$ cat src/rtl/mem_port_arbiter.sv
// Shares the unified memory port between the multicycle CPU and a DMA/loader requester.
// Tie-breaking is fixed CPU priority unless MEM_ARB_RR_EN is defined (round-robin).

module mem_port_arbiter_chk (
  input logic clk,
  input logic rst,
  input logic mem_en,
  input logic mem_we,
  input logic cpu_ack,
  input logic dma_ack,
  input logic own,
  input logic last
);

  a_single_ack: assert property (@(posedge clk) disable iff (!rst) !(cpu_ack && dma_ack));

  a_we_needs_en: assert property (@(posedge clk) disable iff (!rst) mem_we |-> mem_en);

  a_cpu_ack_pulse: assert property (@(posedge clk) disable iff (!rst) cpu_ack |=> !cpu_ack);

  a_dma_ack_pulse: assert property (@(posedge clk) disable iff (!rst) dma_ack |=> !dma_ack);

  // While the port is driven, the round-robin history must name the current owner
  a_last_tracks_owner: assert property (@(posedge clk) disable iff (!rst) mem_en |-> (last == own));

endmodule

module mem_port_arbiter #(
  parameter int AW   = 32,
  parameter int DW   = 32,
  parameter int WAIT = 1
) (
  input  logic          clk,
  input  logic          rst,
  input  logic          cpu_req,
  input  logic          cpu_we,
  input  logic [AW-1:0] cpu_addr,
  input  logic [DW-1:0] cpu_wdata,
  output logic [DW-1:0] cpu_rdata,
  output logic          cpu_ack,
  input  logic          dma_req,
  input  logic          dma_we,
  input  logic [AW-1:0] dma_addr,
  input  logic [DW-1:0] dma_wdata,
  output logic [DW-1:0] dma_rdata,
  output logic          dma_ack,
  output logic          mem_en,
  output logic          mem_we,
  output logic [AW-1:0] mem_addr,
  output logic [DW-1:0] mem_wdata,
  input  logic [DW-1:0] mem_rdata
);

  typedef enum logic [1:0] {
    IDLE = 2'd0,
    BUSY = 2'd1,
    DONE = 2'd2
  } state_t;

  localparam logic [3:0] WAIT_CNT = 4'(WAIT);

  state_t        state_r;
  logic          own_r;
  logic          last_r;
  logic [3:0]    cnt_r;
  logic          we_r;
  logic [AW-1:0] addr_r;
  logic [DW-1:0] wdata_r;
  logic          mem_en_r;
  logic          mem_we_r;
  logic          cpu_ack_r;
  logic          dma_ack_r;
  logic [DW-1:0] cpu_rdata_r;
  logic [DW-1:0] dma_rdata_r;

  logic          any_req_s;
  logic          grant_s;
  logic          req_we_s;
  logic [AW-1:0] req_addr_s;
  logic [DW-1:0] req_wdata_s;

  assign any_req_s = cpu_req | dma_req;

  // Owner chosen for a grant taken in IDLE (0 = CPU, 1 = DMA)
  always_comb begin
    grant_s = 1'b0;
`ifdef MEM_ARB_RR_EN
    if (cpu_req && dma_req) begin
      grant_s = ~last_r;
    end else if (dma_req) begin
      grant_s = 1'b1;
    end else begin
      grant_s = 1'b0;
    end
`else
    if (cpu_req) begin
      grant_s = 1'b0;
    end else if (dma_req) begin
      grant_s = 1'b1;
    end else begin
      grant_s = 1'b0;
    end
`endif
  end

  // Transaction fields of the selected requester
  always_comb begin
    req_we_s    = cpu_we;
    req_addr_s  = cpu_addr;
    req_wdata_s = cpu_wdata;
    if (grant_s) begin
      req_we_s    = dma_we;
      req_addr_s  = dma_addr;
      req_wdata_s = dma_wdata;
    end else begin
      req_we_s    = cpu_we;
      req_addr_s  = cpu_addr;
      req_wdata_s = cpu_wdata;
    end
  end

  // Arbitration FSM; every output comes straight from a register
  always_ff @(posedge clk or negedge rst) begin
    if (!rst) begin
      state_r     <= IDLE;
      own_r       <= 1'b0;
      last_r      <= 1'b1;
      cnt_r       <= 4'd0;
      we_r        <= 1'b0;
      addr_r      <= {AW{1'b0}};
      wdata_r     <= {DW{1'b0}};
      mem_en_r    <= 1'b0;
      mem_we_r    <= 1'b0;
      cpu_ack_r   <= 1'b0;
      dma_ack_r   <= 1'b0;
      cpu_rdata_r <= {DW{1'b0}};
      dma_rdata_r <= {DW{1'b0}};
    end else begin
      case (state_r)
        IDLE: begin
          cpu_ack_r <= 1'b0;
          dma_ack_r <= 1'b0;
          if (any_req_s) begin
            own_r    <= grant_s;
            last_r   <= grant_s;
            we_r     <= req_we_s;
            addr_r   <= req_addr_s;
            wdata_r  <= req_wdata_s;
            cnt_r    <= WAIT_CNT;
            mem_en_r <= 1'b1;
            mem_we_r <= req_we_s;
            state_r  <= BUSY;
          end else begin
            state_r <= IDLE;
          end
        end
        BUSY: begin
          if (cnt_r != 4'd0) begin
            cnt_r <= cnt_r - 4'd1;
          end else begin
            // Last access cycle: memory read data is stable on the latched address
            if (!we_r) begin
              if (own_r) begin
                dma_rdata_r <= mem_rdata;
              end else begin
                cpu_rdata_r <= mem_rdata;
              end
            end
            cpu_ack_r <= ~own_r;
            dma_ack_r <= own_r;
            mem_en_r  <= 1'b0;
            mem_we_r  <= 1'b0;
            state_r   <= DONE;
          end
        end
        DONE: begin
          cpu_ack_r <= 1'b0;
          dma_ack_r <= 1'b0;
          state_r   <= IDLE;
        end
        default: begin
          cpu_ack_r <= 1'b0;
          dma_ack_r <= 1'b0;
          mem_en_r  <= 1'b0;
          mem_we_r  <= 1'b0;
          state_r   <= IDLE;
        end
      endcase
    end
  end

  assign cpu_rdata = cpu_rdata_r;
  assign cpu_ack   = cpu_ack_r;
  assign dma_rdata = dma_rdata_r;
  assign dma_ack   = dma_ack_r;
  assign mem_en    = mem_en_r;
  assign mem_we    = mem_we_r;
  assign mem_addr  = addr_r;
  assign mem_wdata = wdata_r;

  mem_port_arbiter_chk u_chk (
    .clk     (clk),
    .rst     (rst),
    .mem_en  (mem_en_r),
    .mem_we  (mem_we_r),
    .cpu_ack (cpu_ack_r),
    .dma_ack (dma_ack_r),
    .own     (own_r),
    .last    (last_r)
  );

endmodule

$ cat config.mk
export PLATFORM = asap7
export DESIGN_NAME = mem_port_arbiter
export DESIGN_NICKNAME = d
export VERILOG_FILES = /design/src/rtl/mem_port_arbiter.sv
export SDC_FILE = /design/constraint.sdc
export NUM_CORES = 1
export LEC_CHECK = 0
export ABC_AREA = 1
export BUFFER_PORTS_ARGS = -buffer_cell BUFx2_ASAP7_75t_R
export CAP_MARGIN = 30
export CELL_PAD_IN_SITES_DETAIL_PLACEMENT = 0
export CELL_PAD_IN_SITES_GLOBAL_PLACEMENT = 1
export CORE_MARGIN = 1
export CORE_UTILIZATION = 37
export CORNER = BC
export DETAILED_ROUTE_END_ITERATION = 7
export PLACE_DENSITY_LB_ADDON = 0.1
export SLEW_MARGIN = 25
export SYNTH_ARGS = -nofsm -noshare
export SYNTH_HDL_FRONTEND = slang
export SYNTH_SLANG_ARGS = --single-unit
$ cat constraint.sdc
# times in ps, capacitances in fF
create_clock -name clk -period 200 [get_ports clk]
set_clock_uncertainty 5 [all_clocks]
set_input_delay 30 -clock clk [delete_from_list [all_inputs] [get_ports clk]]
set_output_delay 30 -clock clk [all_outputs]
set_load 1 [all_outputs]
$ cat asap7_excerpts/config.mk
# Some lines of asap7/config.mk
# A value set with ?= is a default, which the design's own settings replace.
export DONT_USE_CELLS          = *x1p*_ASAP7* *xp*_ASAP7*
export DONT_USE_CELLS          += SDF* ICG*
export IO_PLACER_H             ?= M4
export IO_PLACER_V             ?= M5
export PLACE_DENSITY ?= 0.60
export MIN_ROUTING_LAYER       ?= M2
export MIN_CLK_ROUTING_LAYER   ?= M4
export MAX_ROUTING_LAYER       ?= M7
$ cat asap7_excerpts/tech.lef
# Some lines of asap7/lef/asap7_tech_1x_201209.lef
LAYER M1
  TYPE ROUTING ;
  DIRECTION VERTICAL ;
  PITCH 0.036 ;
  WIDTH 0.018 ;
END M1
LAYER M2
  TYPE ROUTING ;
  DIRECTION HORIZONTAL ;
  WIDTH 0.018 ;
  PITCH 0.045 0.036 ;
END M2
LAYER M3
  TYPE ROUTING ;
  DIRECTION VERTICAL ;
  PITCH 0.036 ;
  WIDTH 0.018 ;
END M3
LAYER M4
  TYPE ROUTING ;
  DIRECTION HORIZONTAL ;
  PITCH 0.048 ;
  WIDTH 0.024 ;
END M4
LAYER M5
  TYPE ROUTING ;
  DIRECTION VERTICAL ;
  PITCH 0.048 ;
  WIDTH 0.024 ;
END M5
LAYER M6
  TYPE ROUTING ;
  DIRECTION HORIZONTAL ;
  PITCH 0.064 ;
  WIDTH 0.032 ;
END M6
LAYER M7
  TYPE ROUTING ;
  DIRECTION VERTICAL ;
  PITCH 0.064 ;
  WIDTH 0.032 ;
  TYPE ROUTING ;
  DIRECTION VERTICAL ;
END M7
# Some lines of asap7/lef/asap7sc7p5t_28_R_1x_220121a.lef
SITE asap7sc7p5t
  CLASS CORE ;
  SIZE 0.054 BY 0.270 ;
END asap7sc7p5t
$ cat asap7_excerpts/setRC.tcl
# Some lines of asap7/setRC.tcl
# Resistance in kohm and capacitance in fF, per um of wire. Final timing uses extracted values instead.
set_layer_rc -layer M2 -resistance 4.62311E-02 -capacitance 1.84542E-01
set_layer_rc -layer M3 -resistance 3.63251E-02 -capacitance 1.53955E-01
set_layer_rc -layer M4 -resistance 2.03083E-02 -capacitance 1.89434E-01
set_layer_rc -layer M5 -resistance 1.93005E-02 -capacitance 1.71593E-01
set_layer_rc -layer M6 -resistance 1.18619E-02 -capacitance 1.76146E-01
set_layer_rc -layer M7 -resistance 1.25311E-02 -capacitance 1.47030E-01
set_wire_rc -signal -resistance 3.23151E-02 -capacitance 1.73323E-01
set_wire_rc -clock -resistance 5.13971E-02 -capacitance 1.44549E-01
$ cat asap7_excerpts/cells.lib
/* Excerpt of the cell library that the flow read, with its values unchanged. It holds, for a
   selection of cell families, the type with the most total area after synthesis of run 1. Some
   cells of the worst setup path after layout of run 1 are included. Delay tables are given for some
   arcs of that path. Where several tables fit an arc's edges, the slowest sets its delay; tables
   that set no delay on this path are left out. The other tables are samples, cut to their first
   index points. All files have the units and conditions of the first. Other cells, attributes and
   tables are omitted. */
/* asap7/lib/NLDM/asap7sc7p5t_AO_RVT_FF_nldm_211120.lib.gz */
library (asap7sc7p5t_AO_RVT_FF_nldm_211120) {
  delay_model : table_lookup;
  capacitive_load_unit (1,ff);
  leakage_power_unit : "1pW";
  time_unit : "1ps";
  voltage_unit : "1V";
  nom_temperature : 0;
  nom_voltage : 0.77;
  operating_conditions (PVT_0P77V_0C) {
    process : 1;
    temperature : 0;
    voltage : 0.77;
  }
  lu_table_template (delay_template_7x7_x1) {
    variable_1 : input_net_transition;
    variable_2 : total_output_net_capacitance;
  }
  cell (AOI21x1_ASAP7_75t_R) {
    area : 0.11664;
    leakage_power () {
      value : 80.7926;
    }
    pin (Y) {
      direction : output;
      function : "(!A1 * !B) + (!A2 * !B)";
      max_capacitance : 23.04;
      timing () {
        related_pin : "B";
        timing_sense : negative_unate;
        timing_type : combinational;
        when : "(A1 * !A2)";
        cell_rise (delay_template_7x7_x1) {
          index_1 ("5, 10, 20, 40, 80, 160, 320");
          index_2 ("0.36, 0.72, 1.44, 2.88, 5.76, 11.52, 23.04");
          values ( \
            "6.58224, 7.57425, 9.47029, 13.229, 20.5693, 35.1955, 64.3612", \
            "8.05003, 9.04459, 10.9626, 14.6989, 22.0752, 36.696, 65.8836", \
            "10.1169, 11.4443, 13.8547, 17.8818, 25.2913, 39.8242, 68.9943", \
            "12.9424, 14.6526, 17.8209, 23.0963, 31.6689, 46.3363, 75.462", \
            "16.785, 19.029, 23.0274, 29.9133, 41.2563, 59.0409, 88.1461", \
            "22.3696, 25.2988, 30.3598, 39.3327, 54.1722, 77.5126, 113.554", \
            "30.5717, 34.2711, 40.972, 52.4448, 71.599, 102.22, 149.492" \
          );
        }
      }
    }
    pin (A1) {
      direction : input;
      capacitance : 1.23979;
      rise_capacitance : 1.22328;
      fall_capacitance : 1.23979;
    }
    pin (A2) {
      direction : input;
      capacitance : 1.08977;
      rise_capacitance : 1.08884;
      fall_capacitance : 1.08977;
    }
    pin (B) {
      direction : input;
      capacitance : 1.24162;
      rise_capacitance : 1.24162;
      fall_capacitance : 1.23913;
    }
  }
}
/* asap7/lib/NLDM/asap7sc7p5t_OA_RVT_FF_nldm_211120.lib.gz */
library (asap7sc7p5t_OA_RVT_FF_nldm_211120) {
  power_lut_template (power_template_7x7_x1) {
    variable_1 : input_transition_time;
    variable_2 : total_output_net_capacitance;
  }
  cell (OAI21x1_ASAP7_75t_R) {
    area : 0.11664;
    leakage_power () {
      value : 91.5746;
    }
    pin (Y) {
      direction : output;
      function : "(!A1 * !A2) + (!B)";
      max_capacitance : 46.08;
      internal_power () {
        related_pin : "B";
        when : "(!A1 * A2)";
        rise_power (power_template_7x7_x1) {
          index_1 ("5, 10");
          index_2 ("0.72, 1.44, 2.88");
          values ( \
            "0.448331, 0.457, 0.469057", \
            "0.437945, 0.443176, 0.454229" \
          );
        }
      }
    }
    pin (A1) {
      direction : input;
      capacitance : 1.23921;
      rise_capacitance : 1.23921;
      fall_capacitance : 1.22492;
    }
    pin (A2) {
      direction : input;
      capacitance : 1.07892;
      rise_capacitance : 1.07761;
      fall_capacitance : 1.07892;
    }
    pin (B) {
      direction : input;
      capacitance : 1.37889;
      rise_capacitance : 1.37827;
      fall_capacitance : 1.37889;
    }
  }
}
/* asap7/lib/NLDM/asap7sc7p5t_SIMPLE_RVT_FF_nldm_211120.lib.gz */
library (asap7sc7p5t_SIMPLE_RVT_FF_nldm_250407) {
  lu_table_template (delay_template_7x7) {
    variable_1 : input_net_transition;
    variable_2 : total_output_net_capacitance;
  }
  cell (NAND2x1_ASAP7_75t_R) {
    area : 0.08748;
    pin (Y) {
      direction : output;
      function : "(!A) + (!B)";
      max_capacitance : 46.08;
      timing () {
        related_pin : "B";
        timing_sense : negative_unate;
        timing_type : combinational;
        cell_fall (delay_template_7x7) {
          index_1 ("5, 10, 20, 40, 80, 160, 320");
          index_2 ("0.72, 1.44, 2.88, 5.76, 11.52, 23.04, 46.08");
          values ( \
            "5.07962, 6.60964, 9.56679, 15.401, 26.994, 50.1675, 96.4414", \
            "6.2146, 8.04685, 11.0664, 16.9149, 28.5445, 51.6913, 98.0291", \
            "7.52647, 9.95867, 13.8238, 19.9753, 31.6101, 54.7895, 101.113", \
            "9.01385, 12.2779, 17.3905, 25.3686, 37.7962, 60.9974, 107.375", \
            "10.4924, 14.7092, 21.5665, 32.2384, 48.427, 73.4517, 119.847", \
            "11.2839, 16.9624, 26.0131, 40.2937, 61.8858, 94.5008, 144.766", \
            "10.0819, 17.6799, 29.8127, 48.5209, 77.6413, 121.129, 186.739" \
          );
        }
      }
    }
    pin (A) {
      direction : input;
      capacitance : 1.07898;
      rise_capacitance : 1.07898;
      fall_capacitance : 1.04531;
    }
    pin (B) {
      direction : input;
      capacitance : 1.08055;
      rise_capacitance : 1.07894;
      fall_capacitance : 1.08055;
    }
  }
  cell (NAND3x1_ASAP7_75t_R) {
    area : 0.16038;
    cell_leakage_power : 109.163;
    leakage_power () {
      value : 109.163;
    }
    pin (Y) {
      direction : output;
      function : "(!A) + (!B) + (!C)";
      max_capacitance : 46.08;
    }
    pin (A) {
      direction : input;
      capacitance : 1.42068;
      rise_capacitance : 1.41627;
      fall_capacitance : 1.42068;
    }
    pin (B) {
      direction : input;
      capacitance : 1.38196;
      rise_capacitance : 1.38196;
      fall_capacitance : 1.33708;
    }
    pin (C) {
      direction : input;
      capacitance : 1.33341;
      rise_capacitance : 1.33341;
      fall_capacitance : 1.28371;
    }
  }
  cell (NOR2x2_ASAP7_75t_R) {
    area : 0.1458;
    pin (Y) {
      direction : output;
      function : "(!A * !B)";
      max_capacitance : 92.16;
      timing () {
        related_pin : "A";
        timing_sense : negative_unate;
        timing_type : combinational;
        cell_rise (delay_template_7x7) {
          index_1 ("5, 10, 20, 40, 80, 160, 320");
          index_2 ("1.44, 2.88, 5.76, 11.52, 23.04, 46.08, 92.16");
          values ( \
            "6.8297, 8.7579, 12.5229, 19.9704, 34.7929, 64.4084, 123.62", \
            "8.0315, 10.0268, 13.8147, 21.2859, 36.1249, 65.7731, 124.969", \
            "9.58337, 11.9701, 16.1739, 23.7155, 38.6001, 68.2467, 127.481", \
            "11.6661, 14.6001, 19.6314, 28.2149, 43.3857, 73.1102, 132.35", \
            "14.1402, 18.0453, 24.4266, 34.8936, 52.2971, 82.6742, 142.055", \
            "16.9904, 22.2108, 30.758, 44.065, 65.2626, 100.323, 161.283", \
            "20.6604, 27.5909, 38.731, 56.3035, 83.4551, 126.25, 196.536" \
          );
        }
      }
    }
    pin (A) {
      direction : input;
      capacitance : 2.10831;
      rise_capacitance : 2.03878;
      fall_capacitance : 2.10831;
    }
    pin (B) {
      direction : input;
      capacitance : 2.22658;
      rise_capacitance : 2.22658;
      fall_capacitance : 2.22236;
    }
  }
}
/* asap7/lib/NLDM/asap7sc7p5t_SEQ_RVT_FF_nldm_220123.lib */
library (asap7sc7p5t_SEQ_RVT_FF_nldm_220123) {
  power_lut_template (passive_power_template_7x1) {
    variable_1 : input_transition_time;
  }
  cell (DFFASRHQNx1_ASAP7_75t_R) {
    area : 0.37908;
    leakage_power () {
      value : 190.671;
    }
    pin (QN) {
      direction : output;
      function : "IQN";
      max_capacitance : 46.08;
    }
    pin (CLK) {
      direction : input;
      capacitance : 0.503152;
      rise_capacitance : 0.503152;
      fall_capacitance : 0.502958;
      internal_power () {
        when : "(!D * !RESETN * !SETN * !QN)";
        rise_power (passive_power_template_7x1) {
          index_1 ("5, 10");
          values ( \
            "0.3345, 0.32966" \
          );
        }
      }
    }
    pin (D) {
      direction : input;
      capacitance : 0.623429;
      rise_capacitance : 0.623429;
      fall_capacitance : 0.620511;
    }
    pin (RESETN) {
      direction : input;
      capacitance : 0.802909;
      rise_capacitance : 0.802909;
      fall_capacitance : 0.800303;
    }
    pin (SETN) {
      direction : input;
      capacitance : 1.16446;
      rise_capacitance : 1.16211;
      fall_capacitance : 1.16446;
    }
    ff (IQN,IQNN) {
      clear : "!SETN";
      clocked_on : "CLK";
      next_state : "!D";
      preset : "!RESETN";
    }
  }
}
Word level (Yosys, flattened, before mapping)

Index checks and enable logic that the tools add are counted.
W data, S select, Z words.

Flip-flop bits (word level): 140
Input port bits: 166
Word-level logic and storage cells: 51

$add $sub $neg: 1
Equality and inequality tests: 5
Muxes and demuxes: 20
Bitwise gates (word level): 5
Reductions and logical operators: 8

Operators with widths:

| operator              | count |
|---|---|
| $mux W32              | 2 |
| $mux W1               | 11 |
| $mux W4               | 2 |
| $pmux W4 S2           | 1 |
| $reduce_and A4 Y1     | 2 |
| $ne A2 B2 Y1 const B  | 3 |
| $pmux W1 S3           | 2 |
| $reduce_and A3 Y1     | 2 |
| $not A1 Y1            | 4 |
| $pmux W2 S2           | 1 |
| $reduce_bool A4 Y1    | 1 |
| $sub A4 B1 Y4 const B | 1 |
| $eq A2 B1 Y1 const B  | 1 |
| $eq A2 B2 Y1 const B  | 1 |
| $logic_not A2 Y1      | 1 |
| $mux W2               | 1 |
| $reduce_and A2 Y1     | 1 |
| $reduce_bool A2 Y1    | 1 |
| $or A1 B1 Y1          | 1 |

Depth between registers and ports, before layout

Gate-level depths: netlist of run 1.

Depth after elaboration: 5
Gate-level depth with buffers: 7
Depth with buffers taken out: 6

Worst setup path after synthesis of run 1

OpenSTA, ideal clock, no wires.

Path type: register to register
From: register cnt_r[1]
To: register dma_rdata_r[11] (netlist: dma_rdata[11])
Library setup time: 15.0 ps
Data arrival time: 173.4 ps
Required time: 180.0 ps
Setup slack: 6.7 ps
Stages on the path, launching flop included: 7
Path buffers: 1
Period minus slack after synthesis: 193.3 ps
Cell sequence: DFFASRHQNx1 NAND2x2 NOR2x2 NAND2x2 BUFx6f OAI21x1 NAND2x2

Word-level cells in the longest chain between the ends: 3

Ends and longest elaborated chain:

| item                        | line | source |
|---|---|---|
| from (decl)                 | 65   | `logic [3:0] cnt_r;` |
| from (signal assigned)      | 159  | `cnt_r <= cnt_r - 4'd1;` |
| $reduce_bool A4 Y1          | 158  | `if (cnt_r != 4'd0) begin` |
| $not A1 Y1 (no line)        | -    |  |
| $reduce_and A4 Y1 (no line) | -    |  |
| to (signal assigned)        | 137  | `dma_rdata_r <= {DW{1'b0}};` |
| to (signal assigned)        | 164  | `dma_rdata_r <= mem_rdata;` |
| to (decl)                   | 74   | `logic [DW-1:0] dma_rdata_r;` |

Every way passes these cells.
A chain may end at the register's enable or synchronous reset.

Final worst setup path of run 1

From: register state_r[1]
To: register addr_r[4] (netlist: mem_addr[4])

Word-level cells in the longest chain between the ends: 2

Ends and longest elaborated chain:

| item                        | line | source |
|---|---|---|
| from (decl)                 | 62   | `state_t state_r;` |
| from (signal assigned)      | 125  | `state_r <= IDLE;` |
| from (signal assigned)      | 152  | `state_r <= BUSY;` |
| from (signal assigned)      | 154  | `state_r <= IDLE;` |
| $logic_not A2 Y1            | 139  | `case (state_r)` |
| $reduce_and A2 Y1 (no line) | -    |  |
| to (signal assigned)        | 130  | `addr_r <= {AW{1'b0}};` |
| to (signal assigned)        | 147  | `addr_r <= req_addr_s;` |
| to (decl)                   | 67   | `logic [AW-1:0] addr_r;` |

Every way passes these cells.

Use of the excerpt's cells after synthesis of run 1

Cells by type:

| library cell                  | count | area (um2) |
|---|---|---|
| DFFASRHQNx1                   | 140   | 53.071 |
| OAI21x1                       | 135   | 15.746 |
| NAND3x1                       | 67    | 10.745 |
| AOI21x1                       | 70    | 8.165 |
| NAND2x1                       | 41    | 3.587 |
| NOR2x2                        | 3     | 0.437 |
| types not in the excerpt (13) | 385   | 29.568 |
| total                         | 841   | 121.320 |

Slew, load and delay along the final worst setup path of run 1

Extracted parasitics: loads include the wires, and delays are computed at the effective capacitance, not at the whole load.

Path type: register to register
Launch clock arrival: 61.8 ps

Arcs:

| library cell | arc       | edge in and out | wire delay to the input (ps) | slew at the input (ps) | load (fF) | arc delay (ps) |
|---|---|---|---|---|---|---|
| DFFASRHQNx1  | CLK -> QN | rise -> rise    | 0.0                          | 12.0                   | 5.44      | 56.8 |
| NAND2x1      | B -> Y    | rise -> fall    | 0.3                          | 43.1                   | 3.13      | 18.3 |
| NOR2x2       | A -> Y    | fall -> rise    | 0.3                          | 24.9                   | 6.83      | 18.2 |
| BUFx10       | A -> Y    | rise -> rise    | 0.7                          | 26.6                   | 43.34     | 28.9 |
| NOR2x1       | B -> Y    | rise -> fall    | 11.3                         | 49.9                   | 1.29      | 14.8 |
| AOI21x1      | B -> Y    | fall -> rise    | 0.1                          | 17.2                   | 0.70      | 10.7 |
| BUFx2        | A -> Y    | rise -> rise    | 0.1                          | 14.6                   | 0.66      | 14.4 |

Data arrival time: 236.6 ps
Required time: 242.4 ps
Setup slack: 5.7 ps

==> impl_metrics.csv, run 1 <==
group,metric,value,unit
setup_path,worstSetupStartpointType,"register",
clock_tree,cts_sinks,140,
cells_and_area,fillCellCount,1858,
drt,drt-initial-drc-count,125,
timing,hold_viol_final,0,
synthesis,synth_ff_type,"DFFASRHQNx1",
setup_path,crit_required,242,ps
setup_path,cpMaxStageDelayCell,"DFFASRHQNx1",
setup_path,cp_num_buf_inv,2,
timing,drv_slew,0,
clock_tree,cts_max_path_buffers,2,
global_routing,grt_max_degree,48,
global_routing,globalRouteTotalUtil,0.09317,
timing,fin_crit,194.3,ps
cells_and_area,syn_to_final_growth,50.60,%
clock_tree,cts.clk_slew.worst_paths,12,ps
run_status,status,"complete, no violations",
timing,relSlewSlack,0.6950,
drt,dr.pass1.iters,4,
worst_hold_path,min_path_type,"input port to register",
cells_and_area,layout_commonest_cell,"BUFx2",
pwr,seq_power_share,0.280,
pwr,power_density,39680,nW/um2
pwr,clockPowerShare,0.140,
flow_run,max-cap-violations,0,
placement,pre_cts_slack,11.92,ps
timing,fmax,5148,MHz
setup_path,crit_chain,"NAND2x1, NOR2x2, BUFx10, NOR2x1, AOI21x1, BUFx2",
timing,setup_slack,5.745,ps
drt,final_antenna_net_count,0,
floorplan,rows,66,
floorplan,core_area,321.4,um2
floorplan,start_util,0.3775,
global_routing,gr-total-overflow,0,
synthesis,synth.cell_area,121.3,um2
pwr,netSwitchingPower,3082,uW
clock_tree,cts_buffers,17,
timing,whs,3.634,ps
setup_path,end_kind,"register",
floorplan,die-area,404.3,um2
drt,avgRoutedWirePerCell,1.726,um
timing,setup_viol_count_final,0,
setup_path,r2r_slack,6,ps
synthesis,seq_area_frac_synth,0.4374,
drt,drcViolationCount,0,
floorplan,die-height,20.11,um
synthesis,synth_cells,841,
synthesis,synth.distinct_cells,19,
synthesis,yosys_warnings,1,
synthesis,avgSynthCellArea,0.1443,um2
setup_path,path_delay_family,"flip-flops",
pwr,cellInternalPower,4167,uW
clock_tree,ctsHtreeMaxLevel,4,
synthesis,ys_ff_latch,140,
floorplan,pin_count,298,
pwr,p_sw_frac,0.4251,
pwr,ir_drop,0.009334,V
setup_path,crit_fanout,34,
timing,fin_crit_sh,0.9713,
drt,vias,10260,
clock_tree,insertion_delay,64,ps
global_routing,grt_pass1_wl,4.872,mm
global_routing,grt_pass1_vias,10023,
clock_tree,cts_root_buf,"BUFx4",
pwr,power.static_leakage,0.09049,uW
drt,wl,3.040,mm
cells_and_area,nets,1782,
synthesis,synthArstFlopShare,1.000,
setup_path,crit_type,"register to register",
placement,gp_congestion,0.5629,
clock_tree,cts_tree,"built",
cells_and_area,layout-drive-gt1-share,0.4665,
placement,io_buffers,297,
floorplan,fp.dieW,20.11,um
setup_path,cp_data_arrival_time,237,ps
setup_path,critPathMaxStageDelay,57,ps
timing,worst_pin_slew,97.60,ps
placement,dp_hpwl,2.260,mm
cells_and_area,layout_common_cells,"634 x BUFx2, 143 x INVx1, 140 x DFFASRHQNx1, 140 x TIEHIx1, 135 x OAI21x1",
pwr,comb_power_share,0.581,
cells_and_area,antenna_cells,0,
drt,vias_per_cell,5.826,
[cell type report]
type                    instances  area (um2)  area share
flip-flops and latches        140       53.07      0.2905
inverters                     146       6.430     0.03519
clock buffers                  19       3.674     0.02011
repair buffers                677       51.57      0.2823
clock inverters                13       1.108    0.006065
well taps                     132       3.849     0.02107
multi-input cells             494       56.88      0.3113
tie cells                     140       6.124     0.03352
[what timing repair did]
action / CTS / global route
setup buffers: 0 / 1
hold buffers: 286 / 51
resized for setup: 0 / 3
endpoints found under the hold margin: 156 / 43
setup endpoints to repair: 0 / 19
[final timing paths]
| check | from | end | cells past startpoint |
|---|---|---|---|
| max in group asynchronous | rst | mem_addr[29] | 4 |
| min in group asynchronous | rst | mem_wdata[28] | 4 |
| max reg2reg | state_r[1] | mem_addr[4] | 6 |
| max | state_r[1] | mem_addr[4] | 6 |
| min | mem_rdata[11] | cpu_rdata[11] | 5 |
| min reg2reg | dma_ack | dma_ack | 1 |
[power groups by stage]
stage,combinational [uW],clock [uW],sequential (uW)
after floorplan,2770,0,2040
after global placement,3760,0,2050
after detailed placement,3770,0,2050
after CTS,4200,1030,2030
after global routing,4440,1060,2050
final,4210,1010,2030
[worst min-delay path, stage by stage]
cell     delay [ps]
BUFx2            10
BUFx2            12
BUFx2            15
NAND3x1          11
NAND2x1           6
[through the flow]
| step | area, um2 | power [uW] | TNS, ps | utilization | cells |
|---|---|---|---|---|---|
| final | 182.7 | 7249 | 0 | 0.5685 | 1761 |
| after global routing | 182.7 | 7552 | -0.3427 | 0.5685 | 1761 |
| after CTS | 178.8 | 7261 | 0 | 0.5563 | 1709 |
| after detailed placement | 153.1 | 5824 | 0 | 0.4765 | 1391 |
| after global placement | 153.1 | 5807 | 0 | 0.4765 | 1391 |
| after floorplan | 127.4 | 4809 | 0 | - | 980 |
[sequential cells by signal, summed over array words and instances, names as in the netlist]
register,flops
cpu_ack,1
mem_wdata,32
mem_en,1
cpu_rdata,32
we_r,1
dma_rdata,32
mem_we,1
own_r,1
cnt_r,4
state_r,2
dma_ack,1
mem_addr,32
[logic make-up (layout without fill, tap and decap cells)]
group,Yosys count,after routing,share of synthesized area
flops,140,140,0.4374
simple gates,224,224,0.2239
other cells,1,140,0.0003605
compound gates,270,270,0.2440
buf+inv,206,855,0.09434
[routing by layer]
| layer | GRT usage | wire [um] | up-vias | share of wire |
|---|---|---|---|---|
| M1 | - | - | 4075 | - |
| M2 | 0.1987 | 1109 | 5478 | 0.36 |
| M3 | 0.1778 | 1426 | 535 | 0.47 |
| M4 | 0.04430 | 317 | 172 | 0.10 |
| M5 | 0.03890 | 187 | 0 | 0.062 |
| M6 | 0 | 0 | 0 | 0 |
| M7 | 0 | 0 | - | 0 |
[synthesized netlist by cell type, types with 2 or more instances]
cell type    number  area share
NAND2x2          39       0.047
OAI21x1         135        0.13
AND2x2            2      0.0014
BUFx3             9      0.0065
DFFASRHQNx1     140        0.44
NOR2x2            3      0.0036
NAND3x1          67       0.089
INVx1           143       0.052
INVx2             3      0.0014
NAND2x1          41       0.030
NOR2x1           69       0.050
BUFx2            44       0.026
AOI21x1          70       0.067
AO21x1           65       0.047
BUFx6f            7      0.0084
(Power assumes the default switching activity.)
==> run 2: changes to the inputs <==
--- a/config.mk
+++ b/config.mk
@@ -14,6 +14,7 @@
 export CORE_UTILIZATION = 37
 export CORNER = BC
 export DETAILED_ROUTE_END_ITERATION = 7
+export MAX_ROUTING_LAYER = M5
 export PLACE_DENSITY_LB_ADDON = 0.1
 export SLEW_MARGIN = 25
 export SYNTH_ARGS = -nofsm -noshare
==> constraint.sdc (replaced) <==
# times in ps, capacitances in fF
create_clock -name clk -period 170 [get_ports clk]
set_clock_uncertainty 5 [all_clocks]
set_input_delay 25.5 -clock clk [delete_from_list [all_inputs] [get_ports clk]]
set_output_delay 25.5 -clock clk [all_outputs]
set_load 1 [all_outputs]
==> run 2 against run 1 <==
The flow now finishes with violations (negative setup slack). Final cell count is 3.5% higher. Critical path depth fell by 1. Clock power grew 22%.
==> impl_metrics.csv, run 2 (synthesis gave the netlist of run 1 again) <==
group,metric,value,unit
pwr,power.static_leakage,0.1015,uW
drt,drt-initial-drc-count,165,
placement,pre_cts_slack,-0.1392,ps
cells_and_area,fin_util,0.6037,
floorplan,start_util,0.3775,
timing,fin_crit,177.4,ps
floorplan,die-height,20.11,um
placement,dp_hpwl,2.287,mm
placement,gp_congestion,0.5937,
clock_tree,cts.clk_slew.worst_paths,14,ps
drt,vias,10599,
clock_tree,cts_tree,"built",
setup_path,end_kind,"register",
pwr,netSwitchingPower,3819,uW
timing,setup_viol_count_final,63,
timing,fmax,5639,MHz
setup_path,worstSetupStartpointType,"register",
timing,worst_pin_slew,102.5,ps
clock_tree,cts_sinks,140,
cells_and_area,nets,1845,
pwr,comb_power_share,0.601,
clock_tree,cts_root_buf,"BUFx4",
worst_hold_path,min_path_type,"input port to register",
timing,drv_slew,0,
timing,relSlewSlack,0.6798,
floorplan,core_area,321.4,um2
setup_path,crit_type,"register to register",
cells_and_area,layout_commonest_cell,"BUFx2",
drt,avgRoutedWirePerCell,1.796,um
drt,drcViolationCount,0,
drt,final_antenna_net_count,0,
cells_and_area,syn_to_final_growth,59.93,%
floorplan,die-area,404.3,um2
pwr,p_sw_frac,0.4206,
drt,vias_per_cell,5.817,
cells_and_area,layout-drive-gt1-share,0.5083,
clock_tree,ctsHtreeMaxLevel,4,
global_routing,grt_max_degree,66,
timing,setup_slack,-7.351,ps
cells_and_area,layout_common_cells,"645 x BUFx2, 140 x DFFASRHQNx1, 140 x TIEHIx1",
cells_and_area,antenna_cells,0,
pwr,power_density,46800,nW/um2
global_routing,grt_pass1_wl,5.007,mm
timing,tns,-155.4,ps
global_routing,gr-total-overflow,0,
placement,io_buffers,297,
setup_path,crit_fanout,31,
drt,dr.pass1.iters,4,
drt,highest_layer,"M5",
clock_tree,cts_buffers,17,
floorplan,fp.dieW,20.11,um
drt,wl_m2,1.288,mm
timing,rsz0062_at_grt,"true",
timing,fin_crit_sh,1.043,
flow_run,max-cap-violations,0,
cells_and_area,fillCellCount,1822,
pwr,cellInternalPower,5262,uW
floorplan,pin_count,298,
setup_path,crit_required,211,ps
pwr,seq_power_share,0.263,
drt,dr_wl_m3,1.552,mm
setup_path,cp_data_arrival_time,219,ps
global_routing,globalRouteTotalUtil,0.1246,
run_status,status,"finished, violations left",
clock_tree,cts_max_path_buffers,2,
pwr,ir_drop,0.01486,V
pwr,clockPowerShare,0.136,
floorplan,rows,66,
global_routing,grt_pass1_vias,10039,
drt,wl,3.272,mm
clock_tree,insertion_delay,62,ps
drt,wl_m4,287,um
run_status,violations,"negative setup slack",
timing,hold_viol_final,0,
==> run 2: cell types whose count changed in the layout (fill, tap and decap cells not counted), moves of 7 or more <==
| cell | before | now |
|---|---|---|
| BUFx3 | 22 | 45 |
| INVx1 | 143 | 130 |
| NOR2x2 | 4 | 21 |
| NOR2x1 | 68 | 51 |
| BUFx2 | 634 | 645 |
| INVx2 | 3 | 14 |
| NAND3x2 | 0 | 7 |
| NAND3x1 | 67 | 60 |
| BUFx12f | 0 | 13 |
==> run 2: path summary, 6_finish.rpt <==
path	depth (start not counted)	from	to	slack [ps]
worst max-delay path	5	state_r[0]	mem_addr[28]	-7
worst min-delay path	6	cpu_addr[0]	mem_addr[0]	3
worst max register to register	5	state_r[0]	mem_addr[28]	-7
worst min register to register	1	cpu_ack	cpu_ack	33
max in group asynchronous	5	rst	cpu_rdata[12]	113
min in group asynchronous	5	rst	mem_addr[1]	12
==> run 2: power by group through the flow <==
stage	Clock, uW	Sequential, uW	Combinational, uW
2_1_floorplan	0	2410	3240
6_report	1230	2390	5460
3_3_place_gp	0	2410	4630
3_5_place_dp	0	2410	4650
5_1_grt	1290	2410	5730
4_1_cts	1250	2390	4860
==> run 2: stage by stage <==
step / std cells / cell area [um2] / total power (uW) / hold WS [ps]
after global placement: 1416 / 156.4 / 7040 / 23.15
after floorplan: 980 / 127.9 / 5642 / 3.597
after detailed placement: 1416 / 156.4 / 7062 / 23.15
after CTS: 1738 / 182.9 / 8502 / -10.58
after global routing: 1822 / 194.0 / 9428 / 0.2515
final: 1822 / 194.0 / 9081 / 2.625
==> run 2: worst max-delay path, cell delays in order, from the launching register on <==
cell	delay (ps)
DFFASRHQNx1	50
NAND2x1	17
NOR2x2	19
BUFx10	25
NOR2x1	17
AOI21x1	11
==> run 2: what timing repair did <==
item / in CTS / in global routing
endpoints found under the setup margin: 58 / 130
cloned: 0 / 12
setup buffers: 2 / 12
hold endpoints to repair: 253 / 60
hold buffers: 290 / 60
gates resized for setup: 4 / 81
pin swaps: 2 / 11
==> run 2: area by class of cell <==
cell class	instances	area, um2	share of cell area
Clock inverter	9	0.7582	0.003907
Multi-Input combinational cell	494	58.84	0.3033
Timing Repair Buffer	740	60.58	0.3122
Clock buffer	21	4.126	0.02127
Inverter	146	6.678	0.03442
Sequential cell	140	53.07	0.2735
Tap cell	132	3.849	0.01984
Tie cell	140	6.124	0.03156
==> run 2: metal layers <==
metal,global-route usage,up-vias
M7,-,-
M2,0.2161,5724
M4,0.04017,164
M3,0.1841,518
M1,-,4193
M5,0.02970,0
M6,-,0
==> run 3: changes to the inputs <==
--- a/config.mk
+++ b/config.mk
@@ -16,6 +16,7 @@
 export DETAILED_ROUTE_END_ITERATION = 7
 export MAX_ROUTING_LAYER = M5
 export PLACE_DENSITY_LB_ADDON = 0.1
+export SETUP_SLACK_MARGIN = 15.0
 export SLEW_MARGIN = 25
 export SYNTH_ARGS = -nofsm -noshare
 export SYNTH_HDL_FRONTEND = slang
==> run 3 against run 2 <==
The run still ends with negative setup slack unresolved. Clock power increased by 3%. Die area stayed put. Sequential share of layout area shrank 3.4 points. Core utilization grew 8.6 points. Critical path depth is 3 higher. Non-clock buffer count grew 192.
==> impl_metrics.csv, run 3 (synthesis gave the netlist of run 1 again) <==
group,metric,value,unit
setup_path,cp_data_arrival_time,220,ps
pwr,ir_drop,0.01320,V
placement,placed_cells,1422,
drt,vias,11620,
floorplan,pin_count,298,
timing,fin_crit,178.0,ps
flow_run,max-cap-violations,0,
drt,final_antenna_net_count,0,
setup_path,end_kind,"register",
clock_tree,ctsHtreeMaxLevel,4,
floorplan,core_area,321.4,um2
clock_tree,cts.clk_slew.worst_paths,13,ps
placement,pre_cts_slack,-4.597,ps
timing,rsz0062_at_grt,"true",
global_routing,gr-total-overflow,0,
pwr,p_sw_frac,0.3954,
setup_path,critPathMaxStageDelay,49,ps
drt,drcViolationCount,0,
setup_path,cp_num_buf_inv,4,
placement,dp_hpwl,2.344,mm
setup_path,reg2reg_depth,8,
cells_and_area,nets,2037,
setup_path,cp-startpoint,"cnt_r[0]",
timing,worst_pin_slew,107.6,ps
clock_tree,cts_buffers,17,
placement,gp_congestion,0.6093,
cells_and_area,antenna_cells,0,
pwr,power.total,11320,uW
timing,drv_slew,0,
timing,fmax,5619,MHz
setup_path,crit_chain,"NAND2x2, BUFx6f, NOR3x2, BUFx3, BUFx6f, BUFx12f, NAND3x1, NAND2x2",
global_routing,grt_pass1_vias,10868,
drt,dr.pass1.iters,4,
run_status,status,"finished, violations left",
clock_tree,cts_sinks,140,
run_status,violations,"negative setup slack",
clock_tree,cts_root_buf,"BUFx4",
setup_path,timing.rr.start,"cnt_r[0]",
drt,dr_wl_m3,1.774,mm
pwr,seq_power_share,0.217,
drt,drt-initial-drc-count,137,
timing,hold_viol_final,0,
cells_and_area,fin_cells,2016,
setup_path,crit_type,"register to register",
pwr,power_density,51030,nW/um2
clock_tree,cts_tree,"built",
setup_path,crit_required,212,ps
drt,wl,3.543,mm
setup_path,crit_end,"dma_rdata[25]",
clock_tree,insertion_delay,62,ps
setup_path,timing.rr.end,"dma_rdata[25]",
global_routing,grt_max_degree,64,
global_routing,globalRouteTotalUtil,0.1349,
timing,tns,-322.0,ps
placement,io_buffers,297,
cells_and_area,layout_common_cells,"522 x BUFx2, 332 x BUFx3, 140 x DFFASRHQNx1, 140 x TIEHIx1, 135 x OAI21x1",
pwr,comb_power_share,0.671,
clock_tree,cts_max_path_buffers,2,
pwr,clockPowerShare,0.112,
floorplan,rows,66,
cells_and_area,fin_util,0.6901,
pwr,netSwitchingPower,4475,uW
setup_path,path_delay_family,"buffers and inverters",
cells_and_area,layout-drive-gt1-share,0.6269,
timing,fin_crit_sh,1.047,
worst_hold_path,min_path_type,"input port to register",
cells_and_area,layout_commonest_cell,"BUFx2",
floorplan,die-area,404.3,um2
floorplan,fp.dieW,20.11,um
drt,vias_per_cell,5.764,
pwr,power.static_leakage,0.1282,uW
setup_path,cp_num_cells,8,
pwr,cellInternalPower,6844,uW
timing,setup_slack,-7.970,ps
cells_and_area,syn_to_final_growth,82.81,%
setup_path,cpMaxStageDelayCell,"DFFASRHQNx1",
drt,wl_m4,316,um
setup_path,r2r_slack,-8,ps
setup_path,crit_fanout,7,
global_routing,grt_pass1_wl,5.392,mm
timing,setup_viol_count_final,116,
setup_path,worstSetupStartpointType,"register",
floorplan,start_util,0.3775,
timing,relSlewSlack,0.6638,
drt,wl_m2,1.288,mm
floorplan,die-height,20.11,um
drt,avgRoutedWirePerCell,1.757,um
==> run 3: cell types whose count changed in the layout (fill, tap and decap cells not counted), moves of 4 or more <==
cell | before | now
NAND3x2 | 7 | 18
INVx2 | 14 | 82
BUFx10 | 20 | 16
NAND3x1 | 60 | 49
BUFx2 | 645 | 522
BUFx3 | 45 | 332
BUFx12f | 13 | 34
NOR2x2 | 21 | 68
BUFx6f | 24 | 39
INVx1 | 130 | 61
NOR2x1 | 51 | 4
==> run 3: worst reg2reg max path: stages (launching register included) <==
cell         delay [ps]
DFFASRHQNx1          49
NAND2x2              13
BUFx6f               16
NOR3x2               10
BUFx3                14
BUFx6f               14
BUFx12f              16
NAND3x1              14
NAND2x2              12
==> run 3: worst min path at each step <==
| stage | from | end | slack [ps] | cells after the start |
|---|---|---|---|---|
| final | cpu_wdata[18] | mem_wdata[18] | 3 | 6 |
| after global routing | cpu_wdata[18] | mem_wdata[18] | -0.02 | 6 |
| after CTS | cpu_addr[10] | mem_addr[10] | -10 | 5 |
| after detailed placement | rst | mem_wdata[22] | 23 | 1 |
| after global placement | rst | mem_wdata[22] | 23 | 1 |
| after floorplan | rst | cnt_r[0] | 4 | 0 |
==> run 3: per-layer routing <==
metal | up-vias | share of wire | track usage
M1 | 4572 | - | -
M2 | 6227 | 0.36 | 0.2259
M3 | 645 | 0.50 | 0.2087
M4 | 176 | 0.089 | 0.03816
M5 | 0 | 0.046 | 0.03420
M6 | 0 | 0 | -
M7 | - | 0 | -
==> run 3: metrics by stage <==
stage	hold WS (ps)	instance area, um2
floorplan	3.597	131.7
global placement	22.68	158.9
detailed placement	23.05	158.9
CTS	-9.965	206.8
global route	-0.02087	221.8
finish	3.298	221.8
==> run 3: power by group through the flow <==
| stage | registers [uW] | clock network, uW | logic, uW |
|---|---|---|---|
| after floorplan | 2410 | 0 | 3600 |
| after global routing | 2480 | 1320 | 7900 |
| after CTS | 2450 | 1280 | 6670 |
| after global placement | 2410 | 0 | 4830 |
| final | 2460 | 1270 | 7600 |
| after detailed placement | 2410 | 0 | 4850 |
==> run 3: cell type report <==
| class | count | area (um2) |
|---|---|---|
| clock buffers | 24 | 4.447 |
| clock inverters | 8 | 0.6853 |
| fillers | 1696 | 99.61 |
| inverters | 146 | 7.829 |
| multi-input cells | 494 | 63.09 |
| flip-flops and latches | 140 | 53.07 |
| well taps | 132 | 3.849 |
| tie cells | 140 | 6.124 |
| repair buffers | 932 | 82.70 |
==> run 3: repair_timing <==
item                                    in CTS  in global routing
gates cloned                                10                  9
setup buffers                              121                 67
endpoints found under the setup margin     271                271
endpoints found under the hold margin      271                 38
pin swaps                                   10                 33
resized for setup                          293                 84
hold buffers                               318                 38
